$ cat config.mk
export PLATFORM = ihp-sg13g2
export DESIGN_NAME = alu_unit
export DESIGN_NICKNAME = d
export VERILOG_FILES = /design/src/rtl/alu_pkg.sv /design/src/rtl/alu_datapath.sv /design/src/rtl/alu_unit.sv
export SDC_FILE = /design/constraint.sdc
export NUM_CORES = 1
export LEC_CHECK = 0
export ABC_AREA = 1
export BUFFER_PORTS_ARGS = -buffer_cell sg13g2_buf_1
export CAP_MARGIN = 10
export CORE_AREA = 20 20 83 86
export CTS_CLUSTER_DIAMETER = 80
export DETAILED_ROUTE_END_ITERATION = 12
export DIE_AREA = 0 0 103 106
export PLACE_DENSITY = 0.9
export SLEW_MARGIN = 25
export SYNTH_ARGS = -nofsm -noshare
export SYNTH_HDL_FRONTEND = slang
export SYNTH_SLANG_ARGS = --single-unit
export TNS_END_PERCENT = 30
$ cat constraint.sdc
create_clock -name clk -period 3.3 [get_ports clk]
set_input_delay 0.165 -clock clk [delete_from_list [all_inputs] [get_ports clk]]
set_output_delay 0.165 -clock clk [all_outputs]
set_load 0.1 [all_outputs]
$ cat src/rtl/alu_pkg.sv
// Shared op-codes and flag bundle for the RISC ALU datapath.
package alu_pkg;

  typedef logic [1:0] alu_op_t;

  localparam alu_op_t OP_ADD = 2'b00;
  localparam alu_op_t OP_SUB = 2'b01;
  localparam alu_op_t OP_AND = 2'b10;
  localparam alu_op_t OP_OR  = 2'b11;

  typedef struct packed {
    logic zero;
    logic carry;
    logic overflow;
    logic negative;
  } alu_flags_t;

endpackage

$ cat src/rtl/alu_datapath.sv
// Combinational ALU core: result and status flags for one operation.
module alu_datapath
  import alu_pkg::*;
#(
  parameter int unsigned WIDTH = 8
) (
  input  alu_op_t          op,
  input  logic [WIDTH-1:0] a,
  input  logic [WIDTH-1:0] b,
  output logic [WIDTH-1:0] result_c,
  output alu_flags_t       flags_c
);

  localparam int unsigned MSB = WIDTH - 1;

  logic [WIDTH:0] sumExt;
  logic [WIDTH:0] diffExt;

  // Extended-width add/sub; the top bit is carry-out or borrow respectively.
  assign sumExt  = {1'b0, a} + {1'b0, b};
  assign diffExt = {1'b0, a} - {1'b0, b};

  always_comb begin
    result_c         = sumExt[WIDTH-1:0];
    flags_c          = '0;
    case (op)
      OP_SUB: begin
        result_c         = diffExt[WIDTH-1:0];
        flags_c.carry    = diffExt[WIDTH];
        flags_c.overflow = (a[MSB] != b[MSB]) && (diffExt[MSB] != a[MSB]);
      end
      OP_AND: result_c = a & b;
      OP_OR:  result_c = a | b;
      default: begin
        result_c         = sumExt[WIDTH-1:0];
        flags_c.carry    = sumExt[WIDTH];
        flags_c.overflow = (a[MSB] == b[MSB]) && (sumExt[MSB] != a[MSB]);
      end
    endcase
    flags_c.zero     = (result_c == '0);
    flags_c.negative = result_c[MSB];
  end

endmodule

$ cat src/rtl/alu_unit.sv
// Registered ALU: one-cycle latency, result and flags held while idle.
module alu_unit
  import alu_pkg::*;
#(
  parameter int unsigned WIDTH = 8
) (
  input  logic             clk,
  input  logic             rst,
  input  logic [1:0]       ALU_Op,
  input  logic [WIDTH-1:0] inA,
  input  logic [WIDTH-1:0] inB,
  input  logic             in_valid,
  output logic [WIDTH-1:0] out,
  output logic             isZero,
  output logic             carry,
  output logic             overflow,
  output logic             negative,
  output logic             out_valid
);

  logic [WIDTH-1:0] result_c;
  alu_flags_t       flags_c;

  alu_datapath #(
    .WIDTH(WIDTH)
  ) uDatapath (
    .op      (alu_op_t'(ALU_Op)),
    .a       (inA),
    .b       (inB),
    .result_c(result_c),
    .flags_c (flags_c)
  );

  // Zero flag comes from the fresh result, never from the stale register.
  always_ff @(posedge clk) begin
    if (rst) begin
      out       <= '0;
      isZero    <= 1'b1;
      carry     <= 1'b0;
      overflow  <= 1'b0;
      negative  <= 1'b0;
      out_valid <= 1'b0;
    end else if (in_valid) begin
      out       <= result_c;
      isZero    <= flags_c.zero;
      carry     <= flags_c.carry;
      overflow  <= flags_c.overflow;
      negative  <= flags_c.negative;
      out_valid <= 1'b1;
    end else begin
      out_valid <= 1'b0;
    end
  end

endmodule

### Word level (Yosys, flattened, before mapping)

Index checks and enable logic that the tools add are counted.
W data, S select, Z words.

* register bits: 13
* output and inout port bits: 13

* equal/unequal tests: 7
* bitwise operators: 2
* mux-type cells: 3
* reductions and logical operators: 4
* add/sub/neg operators: 2

Operators with widths (number)
* $pmux W8 S3: 1
* $add A8 B8 Y9: 1
* $sub A8 B8 Y9: 1
* $and A8 B8 Y8: 1
* $logic_not A8 Y1: 1
* $or A8 B8 Y8: 1
* $eq A2 B2 Y1 const B: 2
* $pmux W2 S2: 1
* $ne A1 B1 Y1: 3
* $eq A2 B1 Y1 const B: 1
* $logic_and A1 B1 Y1: 2
* $reduce_or A2 Y1: 1
* $eq A1 B1 Y1: 1
* $mux W1: 1

### Logic depth before layout (Yosys ltp)

Gate-level depths: netlist of the first run.

* depth after elaboration: 4
* depth in mapped cells: 18
* mapped depth without buffers: 18

### Cells and area by module

A second synthesis of the first run with hierarchy kept.

* cells, all modules: 246
* area total of the unflattened synthesis: 2694.4 µm²

By module, submodules not included
* alu_datapath: instances 1, area an instance 1373.5 µm², cells an instance 157, sequential area each 0.0 µm²
* alu_unit: instances 1, area an instance 1320.9 µm², cells an instance 89, sequential area each 636.9 µm²

### Least setup slack after synthesis of the first run

No wires, ideal clock.

* kind: input-to-reg
* start: input port inB[1]
* end: register out[7]
* data arrival time: 1.102 ns
* required time: 3.182 ns
* stages on the path: 18
* slack: 2.080 ns
* path through: xnor2_1 -> nand2_2 -> nand2_2 -> nand2_2 -> nand2_2 -> nand2_2 -> nand2_2 -> nand2_2 -> nand2_2 -> nand2_2 -> nand2_2 -> nand2_2 -> nand2_1 -> nand2_2 -> nand2_2 -> nor2_2 -> nor3_2 -> nor2b_2

* word-level cells in the longest chain between the ends: 2
* elaborated cells on any way between the ends: 3
* classes of those cells: 2 x add/sub; 1 x mux

Ends and longest elaborated chain
* start: declaration: RTL line alu_unit.sv:11 `input logic [WIDTH-1:0] inB,`
* $add A8 B8 Y9 / $sub A8 B8 Y9 (equally long branches): RTL line alu_datapath.sv:20, alu_datapath.sv:21
* $pmux W8 S3 (*): RTL line alu_datapath.sv:26 `case (op)`
* end signal: assignment: RTL line alu_unit.sv:44 `out <= result_c;`
* end: declaration: RTL line alu_unit.sv:13 `output logic [WIDTH-1:0] out,`

Mark *: on every way between the ends. The rest lies on a longest branch, timed or not.
A chain may end at the register's enable or synchronous reset.

### Worst setup path after layout of the first run

* start: input port inA[2]
* end: register isZero

* word-level cells in the longest chain between the ends: 3
* elaborated cells on any way between the ends: 6
* classes of those cells: 2 x add/sub; 1 x mux; 2 x bitwise; 1 x reduce/logical

Ends and longest elaborated chain
* start: declaration: RTL line alu_unit.sv:10 `input logic [WIDTH-1:0] inA,`
* $add A8 B8 Y9 (tied with other cells): RTL line alu_datapath.sv:20 `assign sumExt = {1'b0, a} + {1'b0, b};`
* $pmux W8 S3 (*): RTL line alu_datapath.sv:26
* $logic_not A8 Y1 (*): RTL line alu_datapath.sv:40 `flags_c.zero = (result_c == '0);`
* end signal: assignment: RTL line alu_unit.sv:45 `isZero <= flags_c.zero;`
* end: declaration: RTL line alu_unit.sv:14 `output logic isZero,`

Marked as above.

==> out/qor.yml, run 1 <==
floorplanning:
  num_tap_cells: 0
  top_level_ports: 34
  initial_core_util: 0.592
  die_x_um: 103
  rows: 16
  dieHeight_um: 106
  design.die.area_um2: 10900
  design.core.area_um2: 3770
sta:
  clock.fmax_mhz: 736
  final.setup_skew_ns: 0
  min_clock_period_post_route_ns: 1.36
  setup_tns_ns: 0
  final_min_period_over_clock_period: 0.412
  setup_repair_after_global_routing_missed_its_margin: "no"
  max-slew-margin-rel: 0.830
  drv_slew: 0
  hold_violations: 0
  worst_slew_pin_slew_ns: 0.427
  drv_fanout: 0
  report.final.setup_viol: 0
clocking:
  htree_num_levels: 1
  cts.clk_slew.worst_paths_ns: 0.06
  cts_buffers: 3
  cts_sinks: 12
  post-cts-setup-buffer-count: 0
  clk_latency_ns: 0.17
  cts.hold.buffers_added: 0
  cts_tree: "done"
  clock-root-buffer: "buf_2"
  ctsResizeCount: 0
  cts-root-to-sink-buffers: 2
final_layout:
  area_growth_syn_to_layout_pct: 15.8
  diodes: 0
  layout.filler_cells: 210
  final-seq-area_um2: 588
  post_route_cells_drive_above_1_share: 0.125
  fin_area_um2: 2590
  finish.net_count: 271
  multi_input_comb_area_um2: 1470
  final_non_filler_cells: 248
  layout.core_utilization: 0.686
worst_hold_path:
  worst_hold_path_type: "in2reg"
global_route:
  grt.total_usage: 0.0547
  grt_overflow: 0
  wire_length_of_the_first_global_routing_pass_um: 6980
  grt_start_max_net_pins: 9
  initial_antenna_violation_count: 0
  first_global_vias: 1339
setup_path:
  critical_path.top_delay_family: "simple AND/OR/NAND/NOR gates"
  timing.critical_path.slowest_stage_cell: "xor2_1"
  startpoint_class_of_the_critical_path: "input pin"
  setup_crit_end: "isZero"
  timing.critical_path.required_ns: 3.36
  path_depth: 15
  r2r-start: "out[7]"
  worstPathBufferInverterCount: 1
  worst_ep_arrival_time_ns: 1.42
  worstPathCellList: "buf_1, xor2_1, nand2_2, nand3_1, nand3_1, nand2_2, nand2_2, nand2_1, nand2_2, nor2b_1, nor2b_2, nand2_2, nor2_2, nand3_1, nand2_1"
  reg2reg_depth: 3
  rr_endpoint: "out[7]"
  worst_setup_path_end_kind: "register"
  worst-path-max-fanout: 5
  critical_path.max_stage_delay_ns: 0.23
  worst_setup_path_startpoint: "inA[2]"
  reg2reg_slack_ns: 2.77
  crit_type: "in2reg"
  cpMostUsedCell: "nand2_2"
detailed_routing:
  avgViaCountPerCell: 5.30
  vias_after_detailed_routing: 1315
  drt-initial-drc-count: 57
  routed_wire_length_per_instance_um: 17.1
  postRouteWirelength_um: 4230
  drc_errors: 0
  total_iterations_of_the_first_detailed_routing_run: 4
  drt.antenna.violating_nets: 0
yosys:
  fraction_of_the_yosys_area_taken_by_sequential_cells: 0.263
  post_syn_instances: 199
  synth.ff_latch_count: 12
  avgSynthCellArea_um2: 11.2
  synth_ff_type: "dfrbpq_1"
  post_synth_instance_area_um2: 2240
  yosys_warnings: 1
  post_synth_num_cell_types: 25
pwr:
  power.density_nw_per_um2: 155
  leakage_power_figure_nw: 84.3
  irDropWorstVdd_v: 0.000675
placed_design:
  routabilityCongestion: 0.518
  dp_cells: 245
  port_buffers: 33
  standard_cell_area_after_detailed_placement_um2: 2560
  hpwl_um: 3690
flow_run:
  max-cap-violations: 0
run_status:
  result_of_the_run: "complete, no violations"
==> sequential cells by signal, summed over array words and instances, names as in the netlist <==
register	flops
overflow	1
out_valid	1
carry	1
isZero	1
out	8
==> Yosys cell counts, types with 3 or more instances <==
master    number  area share
a21oi_1       17       0.069
a22oi_1        3       0.015
dfrbpq_1      12        0.26
inv_1         24       0.058
nand2_1       25       0.081
nand2_2       21        0.10
nand2b_1       9       0.037
nand3_1       24       0.097
nor2_1        15       0.049
nor2_2         3       0.015
nor2b_1        7       0.028
nor3_1         3       0.012
o21ai_1       15       0.061
xnor2_1        6       0.039
==> through the flow <==
| stage | worst slack, ns | total power, mW | hold slack (ns) |
|---|---|---|---|
| CTS | 1.98 | 0.402 | 0.153 |
| global route | 1.85 | 0.421 | 0.153 |
| finish | 1.94 | 0.401 | 0.160 |
| detailed placement | 1.80 | 0.357 | 0.312 |
| global placement | 1.86 | 0.354 | 0.317 |
| floorplan | 2.08 | 0.327 | 0.221 |
==> power by group <==
part | internal [mW] | switching, mW
Combinational | 0.0415 | 0.104
Clock | 0.0182 | 0.0275
Sequential | 0.207 | 0.00297
==> logic make-up (layout without fill, tap and decap cells) <==
logic type / Yosys count / count (layout) / synth area share
xor+xnor: 8 / 8 / 0.0520
buf+inv: 28 / 66 / 0.0747
compound gates: 35 / 35 / 0.144
flops: 12 / 12 / 0.263
other cells: 1 / 12 / 0.00325
simple gates: 115 / 115 / 0.463
==> per-layer routing <==
metal / wire [um] / part of all wire / global-route usage
Metal2: 2220 / 0.52 / 0.140
Metal3: 1980 / 0.47 / 0.0869
Metal4: 37 / 0.0087 / 0
Metal5: 0 / 0 / 0
==> cell usage in the layout, fill, tap and decap left out <==
master,n
and2_1,2
xor2_1,2
nor2_2,3
tiehi,12
nand3b_1,1
a21oi_1,17
nor3_1,3
buf_1,38
nor3_2,1
nand2_1,25
nor2_1,15
nor2b_1,7
buf_2,3
dfrbpq_1,12
nand2_2,21
inv_1,24
or2_1,1
o21ai_1,15
nand3_1,24
xnor2_1,6
nand4_1,1
a22oi_1,3
inv_2,1
nor2b_2,2
nand2b_1,9
==> final cells by class <==
type,count,area share
clock buffers,3,0.0105
inverters,25,0.0533
multi-input cells,158,0.569
flip-flops and latches,12,0.227
tie cells,12,0.0336
repair buffers,38,0.107
==> worst min path at each step <==
stage	start	end	slack (ns)	cells after the start
floorplan	rst	out_valid	0.22	1
global placement	carry	carry	0.32	2
detailed placement	out[6]	out[6]	0.31	2
CTS	rst	out_valid	0.15	2
global route	rst	out_valid	0.15	2
finish	rst	out_valid	0.16	2
Power figures use the tool's default switching activity.
==> inputs of run 2 (changes only) <==
CORE_AREA = default   (was 20 20 83 86)
CORE_MARGIN = 20   (was default)
CORE_UTILIZATION = 50   (was default)
DIE_AREA = default   (was 0 0 103 106)
PLACE_DENSITY = 0.84   (was 0.9)
clock period = 1.1 ns   (was 3.3 ns; I/O delays follow)
==> run 2 against run 1 <==
  * Clock power grew to 3.0 times the previous value
  * Largest power group unchanged
  * Flip-flop and latch count unchanged
  * Largest cell class unchanged
  * Global-route usage increased by 0.83 points
  * The flow now finishes with violations (setup timing)
  * Core utilization rose by 11 points
  * Die area rose by 4.6%
  * Critical path type unchanged
  * Cell area is 24% higher
==> out/qor.yml, run 2 (synthesis results as in run 1) <==
run_status:
  result_of_the_run: "finished with violations"
  violations: "setup timing"
final_layout:
  max_reg_flops: 8  # unchanged
  finish.net_count: 330  # +22%
  area_growth_syn_to_layout_pct: 43.1
  layout.cells.most_common_list: "buf_1, nand2_2, nand3_1"
  post_route_cells_drive_above_1_share: 0.169  # +0.0444
  largest-register: "out"
  diodes: 0  # unchanged
  mostFrequentLayoutCell: "buf_1"
placed_design:
  hpwl_um: 3980  # +7.9%
  routabilityCongestion: 0.524  # +1.3%
  port_buffers: 33  # unchanged
setup_path:
  reg2reg_slack_ns: 0.56  # -2.21 ns
  crit_type: "in2reg"
  worst-path-max-fanout: 4  # -1
  worst_setup_path_end_kind: "register"
  startpoint_class_of_the_critical_path: "input pin"
  timing.critical_path.required_ns: 1.16  # -2.20 ns
  worst_ep_arrival_time_ns: 1.23  # -0.19 ns
floorplanning:
  design.core.area_um2: 4010  # +6.2%
  design.die.area_um2: 11400  # +4.6%
  initial_core_util: 0.558  # -0.0343
  top_level_ports: 34  # unchanged
  rows: 16  # unchanged
  dieHeight_um: 107  # +0.82%
  die_x_um: 107  # +3.8%
  num_tap_cells: 0  # unchanged
sta:
  final_min_period_over_clock_period: 1.06
  worst_slew_pin_slew_ns: 0.426  # -0.000708 ns
  hold_violations: 0  # unchanged
  drv_slew: 0  # unchanged
  worst_slack_ns: -0.0672  # -2.01 ns
  min_clock_period_post_route_ns: 1.17
  final.setup_skew_ns: 0  # unchanged
  report.final.setup_viol: 4  # +4
  setup_tns_ns: -0.121  # -0.121 ns
  clock.fmax_mhz: 857
  setup_repair_after_global_routing_missed_its_margin: "yes"
  max-slew-margin-rel: 0.830  # about the same
  worst_hold_slack_ns: 0.0418  # -0.118 ns
  drv_fanout: 0  # unchanged
detailed_routing:
  vias_after_detailed_routing: 1581  # +20%
  routed_wire_length_per_instance_um: 17.7  # +4.1%
  drt-initial-drc-count: 113  # +98%
  avgViaCountPerCell: 5.15  # -2.9%
  total_iterations_of_the_first_detailed_routing_run: 4  # unchanged
  detailroute.wirelength.metal4_um: 265  # +620%
  postRouteWirelength_um: 5450  # +29%
  metal3RoutedLength_um: 2250  # +14%
  drt.antenna.violating_nets: 0  # unchanged
  wirelength_metal2_um: 2940  # +32%
  drc_errors: 0  # unchanged
global_route:
  first_global_vias: 1500  # +12%
  grt_overflow: 0  # unchanged
  grt_start_max_net_pins: 9  # unchanged
  initial_antenna_violation_count: 0  # unchanged
  grt.total_usage: 0.0630  # +0.00832
  wire_length_of_the_first_global_routing_pass_um: 8110  # +16%
clocking:
  cts_tree: "done"
  cts-root-to-sink-buffers: 2  # unchanged
  cts_sinks: 12  # unchanged
  cts_buffers: 3  # unchanged
  cts.hold.buffers_added: 0  # unchanged
  clock-root-buffer: "buf_2"
  clk_latency_ns: 0.17  # about the same
  htree_num_levels: 1  # unchanged
  cts.clk_slew.worst_paths_ns: 0.06  # about the same
worst_hold_path:
  worst_hold_path_type: "in2reg"
pwr:
  p_total_mw: 1.32  # +230%
  irDropWorstVdd_v: 0.00225  # +230%
  leakage_power_figure_nw: 73.6  # -13%
  power.density_nw_per_um2: 411  # +170%
flow_run:
  max-cap-violations: 0  # unchanged
-- run 2: cell type report --
class                   instances  area (um^2)
multi-input cells             158         1510
clock buffers                   3         27.2
fillers                       181          807
flip-flops and latches         12          588
repair buffers                 97          844
tie cells                      12         87.1
inverters                      25          142
-- run 2: power by group --
group | switching (mW) | internal (mW)
clock network | 0.0836 | 0.0545
registers | 0.00950 | 0.620
logic | 0.348 | 0.200
-- run 2: layer usage --
layer   vias to the layer above  global-route usage  part of all wire
Metal5                        -                   0                 0
Metal4                        0                   0             0.049
Metal3                       44              0.0898              0.41
Metal2                      680               0.173              0.54
Metal1                      857                   -                 -
-- run 2: critical path, cell delays in order --
cell	delay, ns
buf_16	0.06
nor2_2	0.08
buf_1	0.08
buf_1	0.08
nand3b_1	0.09
nand3_1	0.11
nor2_2	0.08
and2_1	0.09
nand4_1	0.15
nor2_1	0.11
nand2_2	0.07
nor2_2	0.06
nand3_1	0.07
nand2_1	0.04
-- run 2: per-stage QoR --
stage | area [um^2] | setup WS (ns) | std cells | utilization
global route | 3200 | -0.177 | 307 | 0.798
detailed placement | 2920 | -0.253 | 294 | 0.729
floorplan | 2320 | -0.0102 | 210 | -
global placement | 2920 | -0.220 | 294 | 0.729
CTS | 3040 | 0.00633 | 304 | 0.759
finish | 3200 | -0.0672 | 307 | 0.798
-- run 2: path summary, 6_finish.rpt --
check        startpoint   endpoint  cells past startpoint
max              inA[1]     isZero                     14
min                 rst  out_valid                      2
max reg2reg      out[7]     out[7]                      3
min reg2reg    overflow   overflow                      2
-- run 2: timing repair --
| action | 4_1_cts | 5_1_grt |
|---|---|---|
| resized for setup | 7 | 20 |
| setup buffers | 8 | 4 |
| pin swaps | 4 | 14 |
| gates cloned | 0 | 0 |
| endpoints found under the setup margin | 5 | 5 |
==> inputs of run 3 (changes only) <==
ABC_AREA = 0   (was 1)
CORE_ASPECT_RATIO = 0.7   (was default)
CORE_UTILIZATION = 53   (was 50)
==> run 3 against run 2 <==
  * Worst hold slack better by 0.089 ns
  * The flow still finishes with violations (setup timing)
  * Sequential share of layout area decreased by 4.5 points
  * Critical path type unchanged
  * Combinational power increased by 26%
  * Non-clock buffer count is 52 higher
  * Core utilization is 2.8 points lower
  * Synthesized area rose by 39%
  * Die area grew 20%
  * Routed wire length is 56% higher
  * Clock-buffer cell count stayed put
  * First-iteration DRC count grew 150%
  * Total power up 15%
  * Fmax shrank 18%
==> out/qor.yml, run 3 <==
run_status:
  result_of_the_run: "finished with violations"
  violations: "setup timing"
yosys:
  synth_ff_type: "dfrbpq_1"
  fraction_of_the_yosys_area_taken_by_sequential_cells: 0.189  # -0.0743
  yosys.cell_count.top_type: "o21ai_1"
  post_synth_instance_area_um2: 3120  # +39%
  post_synth_most_frequent_cells: "o21ai_1, a21oi_1, nor2_1"
  post_synth_num_cell_types: 31  # +24%
  post_syn_instances: 273  # +37%
  yosys_warnings: 1  # unchanged
  synth.ff_latch_count: 12  # unchanged
  synthDominantAreaCellType: "dfrbpq_1"
  yosys-top-cells-area: "dfrbpq_1, o21ai_1, a21oi_1"
  fraction_of_post_synthesis_cell_area_in_the_top_cell_type_by_area: 0.189  # -0.0743
  avgSynthCellArea_um2: 11.4  # +1.6%
clocking:
  cts_buffers: 3  # unchanged
  cts_sinks: 12  # unchanged
  htree_num_levels: 1  # unchanged
  cts-root-to-sink-buffers: 2  # unchanged
  clk_latency_ns: 0.17  # about the same
  clock-root-buffer: "buf_4"
  cts.clk_slew.worst_paths_ns: 0.04  # -0.02 ns
  cts_tree: "done"
pwr:
  power.density_nw_per_um2: 356  # -14%
  irDropWorstVdd_v: 0.00339  # +50%
  leakage_power_figure_nw: 104  # +41%
floorplanning:
  num_tap_cells: 0  # unchanged
  rows: 16  # unchanged
  die_x_um: 132  # +23%
  dieHeight_um: 104  # -2.5%
  design.core.area_um2: 5520  # +38%
  design.die.area_um2: 13700  # +20%
  initial_core_util: 0.565  # +0.00683
  top_level_ports: 34  # unchanged
final_layout:
  max_reg_flops: 8  # unchanged
  finish.net_count: 439  # +33%
  largest-register: "out"
  post_route_cells_drive_above_1_share: 0.101  # -0.0684
  mostFrequentLayoutCell: "buf_1"
  layout.cells.most_common_list: "buf_1, o21ai_1, a21oi_1"
  layout.core_utilization: 0.770  # -0.0281
  diodes: 0  # unchanged
  fin_area_um2: 4250  # +33%
  area_growth_syn_to_layout_pct: 36.4
setup_path:
  worstPathBufferInverterCount: 2  # -1
  reg2reg_depth: 3  # unchanged
  rr_endpoint: "out[2]"
  startpoint_class_of_the_critical_path: "input pin"
  worst_setup_path_startpoint: "inA[0]"
  critical_path.max_stage_delay_ns: 0.24  # +0.09 ns
  timing.critical_path.required_ns: 1.14  # -0.02 ns
  worst-path-max-fanout: 5  # +1
  setup_crit_end: "isZero"
  r2r-start: "out[2]"
  reg2reg_slack_ns: 0.59  # +0.03 ns
  crit_type: "in2reg"
  critical_path.top_delay_family: "compound AO/OA/AOI/OAI gates"
  worstPathCellList: "buf_4, nand3_1, a221oi_1, a21o_2, buf_1, nand3_1, nand4_1, o21ai_1, a221oi_1, nand4_1, o21ai_1"
  worst_ep_arrival_time_ns: 1.46  # +0.23 ns
  timing.critical_path.slowest_stage_cell: "a221oi_1"
  path_depth: 11  # -3
  worst_setup_path_end_kind: "register"
global_route:
  wire_length_of_the_first_global_routing_pass_um: 13500  # +66%
  initial_antenna_violation_count: 0  # unchanged
  grt.total_usage: 0.0832  # +0.0202
  grt_overflow: 0  # unchanged
  first_global_vias: 2297  # +53%
  grt_start_max_net_pins: 9  # unchanged
sta:
  hold_violations: 0  # unchanged
  clock.fmax_mhz: 705  # -18%
  final_min_period_over_clock_period: 1.29  # +0.229
  max-slew-margin-rel: 0.825  # -0.00494
  drv_fanout: 0  # unchanged
  setup_repair_after_global_routing_missed_its_margin: "yes"
  final.setup_skew_ns: 0  # unchanged
  worst_slack_ns: -0.319  # -0.252 ns
  min_clock_period_post_route_ns: 1.42  # +0.252 ns
  report.final.setup_viol: 8  # +4
  drv_slew: 0  # unchanged
  worst_slew_pin_slew_ns: 0.439  # +0.0124 ns
flow_run:
  max-cap-violations: 0  # unchanged
detailed_routing:
  vias_after_detailed_routing: 2434  # +54%
  postRouteWirelength_um: 8480  # +56%
  total_iterations_of_the_first_detailed_routing_run: 5  # +1
  drt-initial-drc-count: 280  # +150%
  routed_wire_length_per_instance_um: 20.4  # +15%
  drc_errors: 0  # unchanged
  avgViaCountPerCell: 5.85  # +14%
  drt.antenna.violating_nets: 0  # unchanged
placed_design:
  standard_cell_area_after_detailed_placement_um2: 3950  # +35%
  hpwl_um: 6690  # +68%
  routabilityCongestion: 0.504  # -3.8%
  port_buffers: 33  # unchanged
worst_hold_path:
  worst_hold_path_type: "in2reg"
-- run 3: changes by cell type after synthesis, sizes merged, moves of 10 or more --
cell	before	now
a21oi	17	31
and2	2	14
buf	3	20
inv	25	15
nand2	46	19
nand3	24	14
nor3	4	14
o21ai	15	38
-- run 3: report_power, final --
part           internal, mW  total (mW)  switching (mW)
clock network         0.100       0.187          0.0871
logic                 0.266       0.691           0.425
registers             0.623       0.632         0.00923
total                 0.989        1.51           0.522
-- run 3: worst min-delay path by stage --
stage / start / slack [ns] / endpoint / cells past startpoint
2_1_floorplan: rst / 0.11 / overflow / 1
3_3_place_gp: rst / 0.29 / out_valid / 2
3_5_place_dp: overflow / 0.30 / overflow / 2
4_1_cts: rst / 0.13 / out_valid / 2
5_1_grt: rst / 0.14 / out_valid / 2
6_report: rst / 0.13 / out_valid / 2
-- run 3: cell families (layout without fill, tap and decap cells) --
kind of cell | count (synthesis) | count (layout) | synth area share
AND/OR/NAND/NOR | 132 | 132 | 0.373
AO/OA/AOI/OAI | 88 | 88 | 0.280
buffers and inverters | 35 | 167 | 0.125
flip-flops | 12 | 12 | 0.189
XOR/XNOR | 4 | 4 | 0.0186
other | 1 | 12 | 0.00233
multiplexers | 1 | 1 | 0.0122
-- run 3: cell type report --
class                           instances  area [um^2]
Sequential cell                        12          588
Clock buffer                            3         43.5
Inverter                               15         83.5
Multi-Input combinational cell        225         2190
Timing Repair Buffer                  149         1260
Fill cell                             272         1270
Tie cell                               12         87.1
-- run 3: stage by stage --
step / power (mW) / hold slack [ns] / std cells / TNS (ns) / worst slack (ns)
global placement: 1.24 / 0.285 / 405 / -3.02 / -0.436
floorplan: 1.08 / 0.108 / 284 / -1.21 / -0.295
CTS: 1.48 / 0.128 / 411 / -1.37 / -0.269
finish: 1.51 / 0.131 / 416 / -1.84 / -0.319
global route: 1.59 / 0.136 / 416 / -2.51 / -0.427
detailed placement: 1.26 / 0.298 / 405 / -3.82 / -0.509
-- run 3: timing repair --
item	in CTS	in global routing
setup endpoints to repair	9	9
setup buffers	3	7
hold buffers	0	0
resized for setup	21	12
pin swaps	11	13
cloned	0	0
-- run 3: per-layer routing --
layer,routed length (um),part of all wire,GRT usage
Metal2,4430,0.52,0.231
Metal3,3320,0.39,0.113
Metal4,723,0.085,0.00663
Metal5,0,0,0
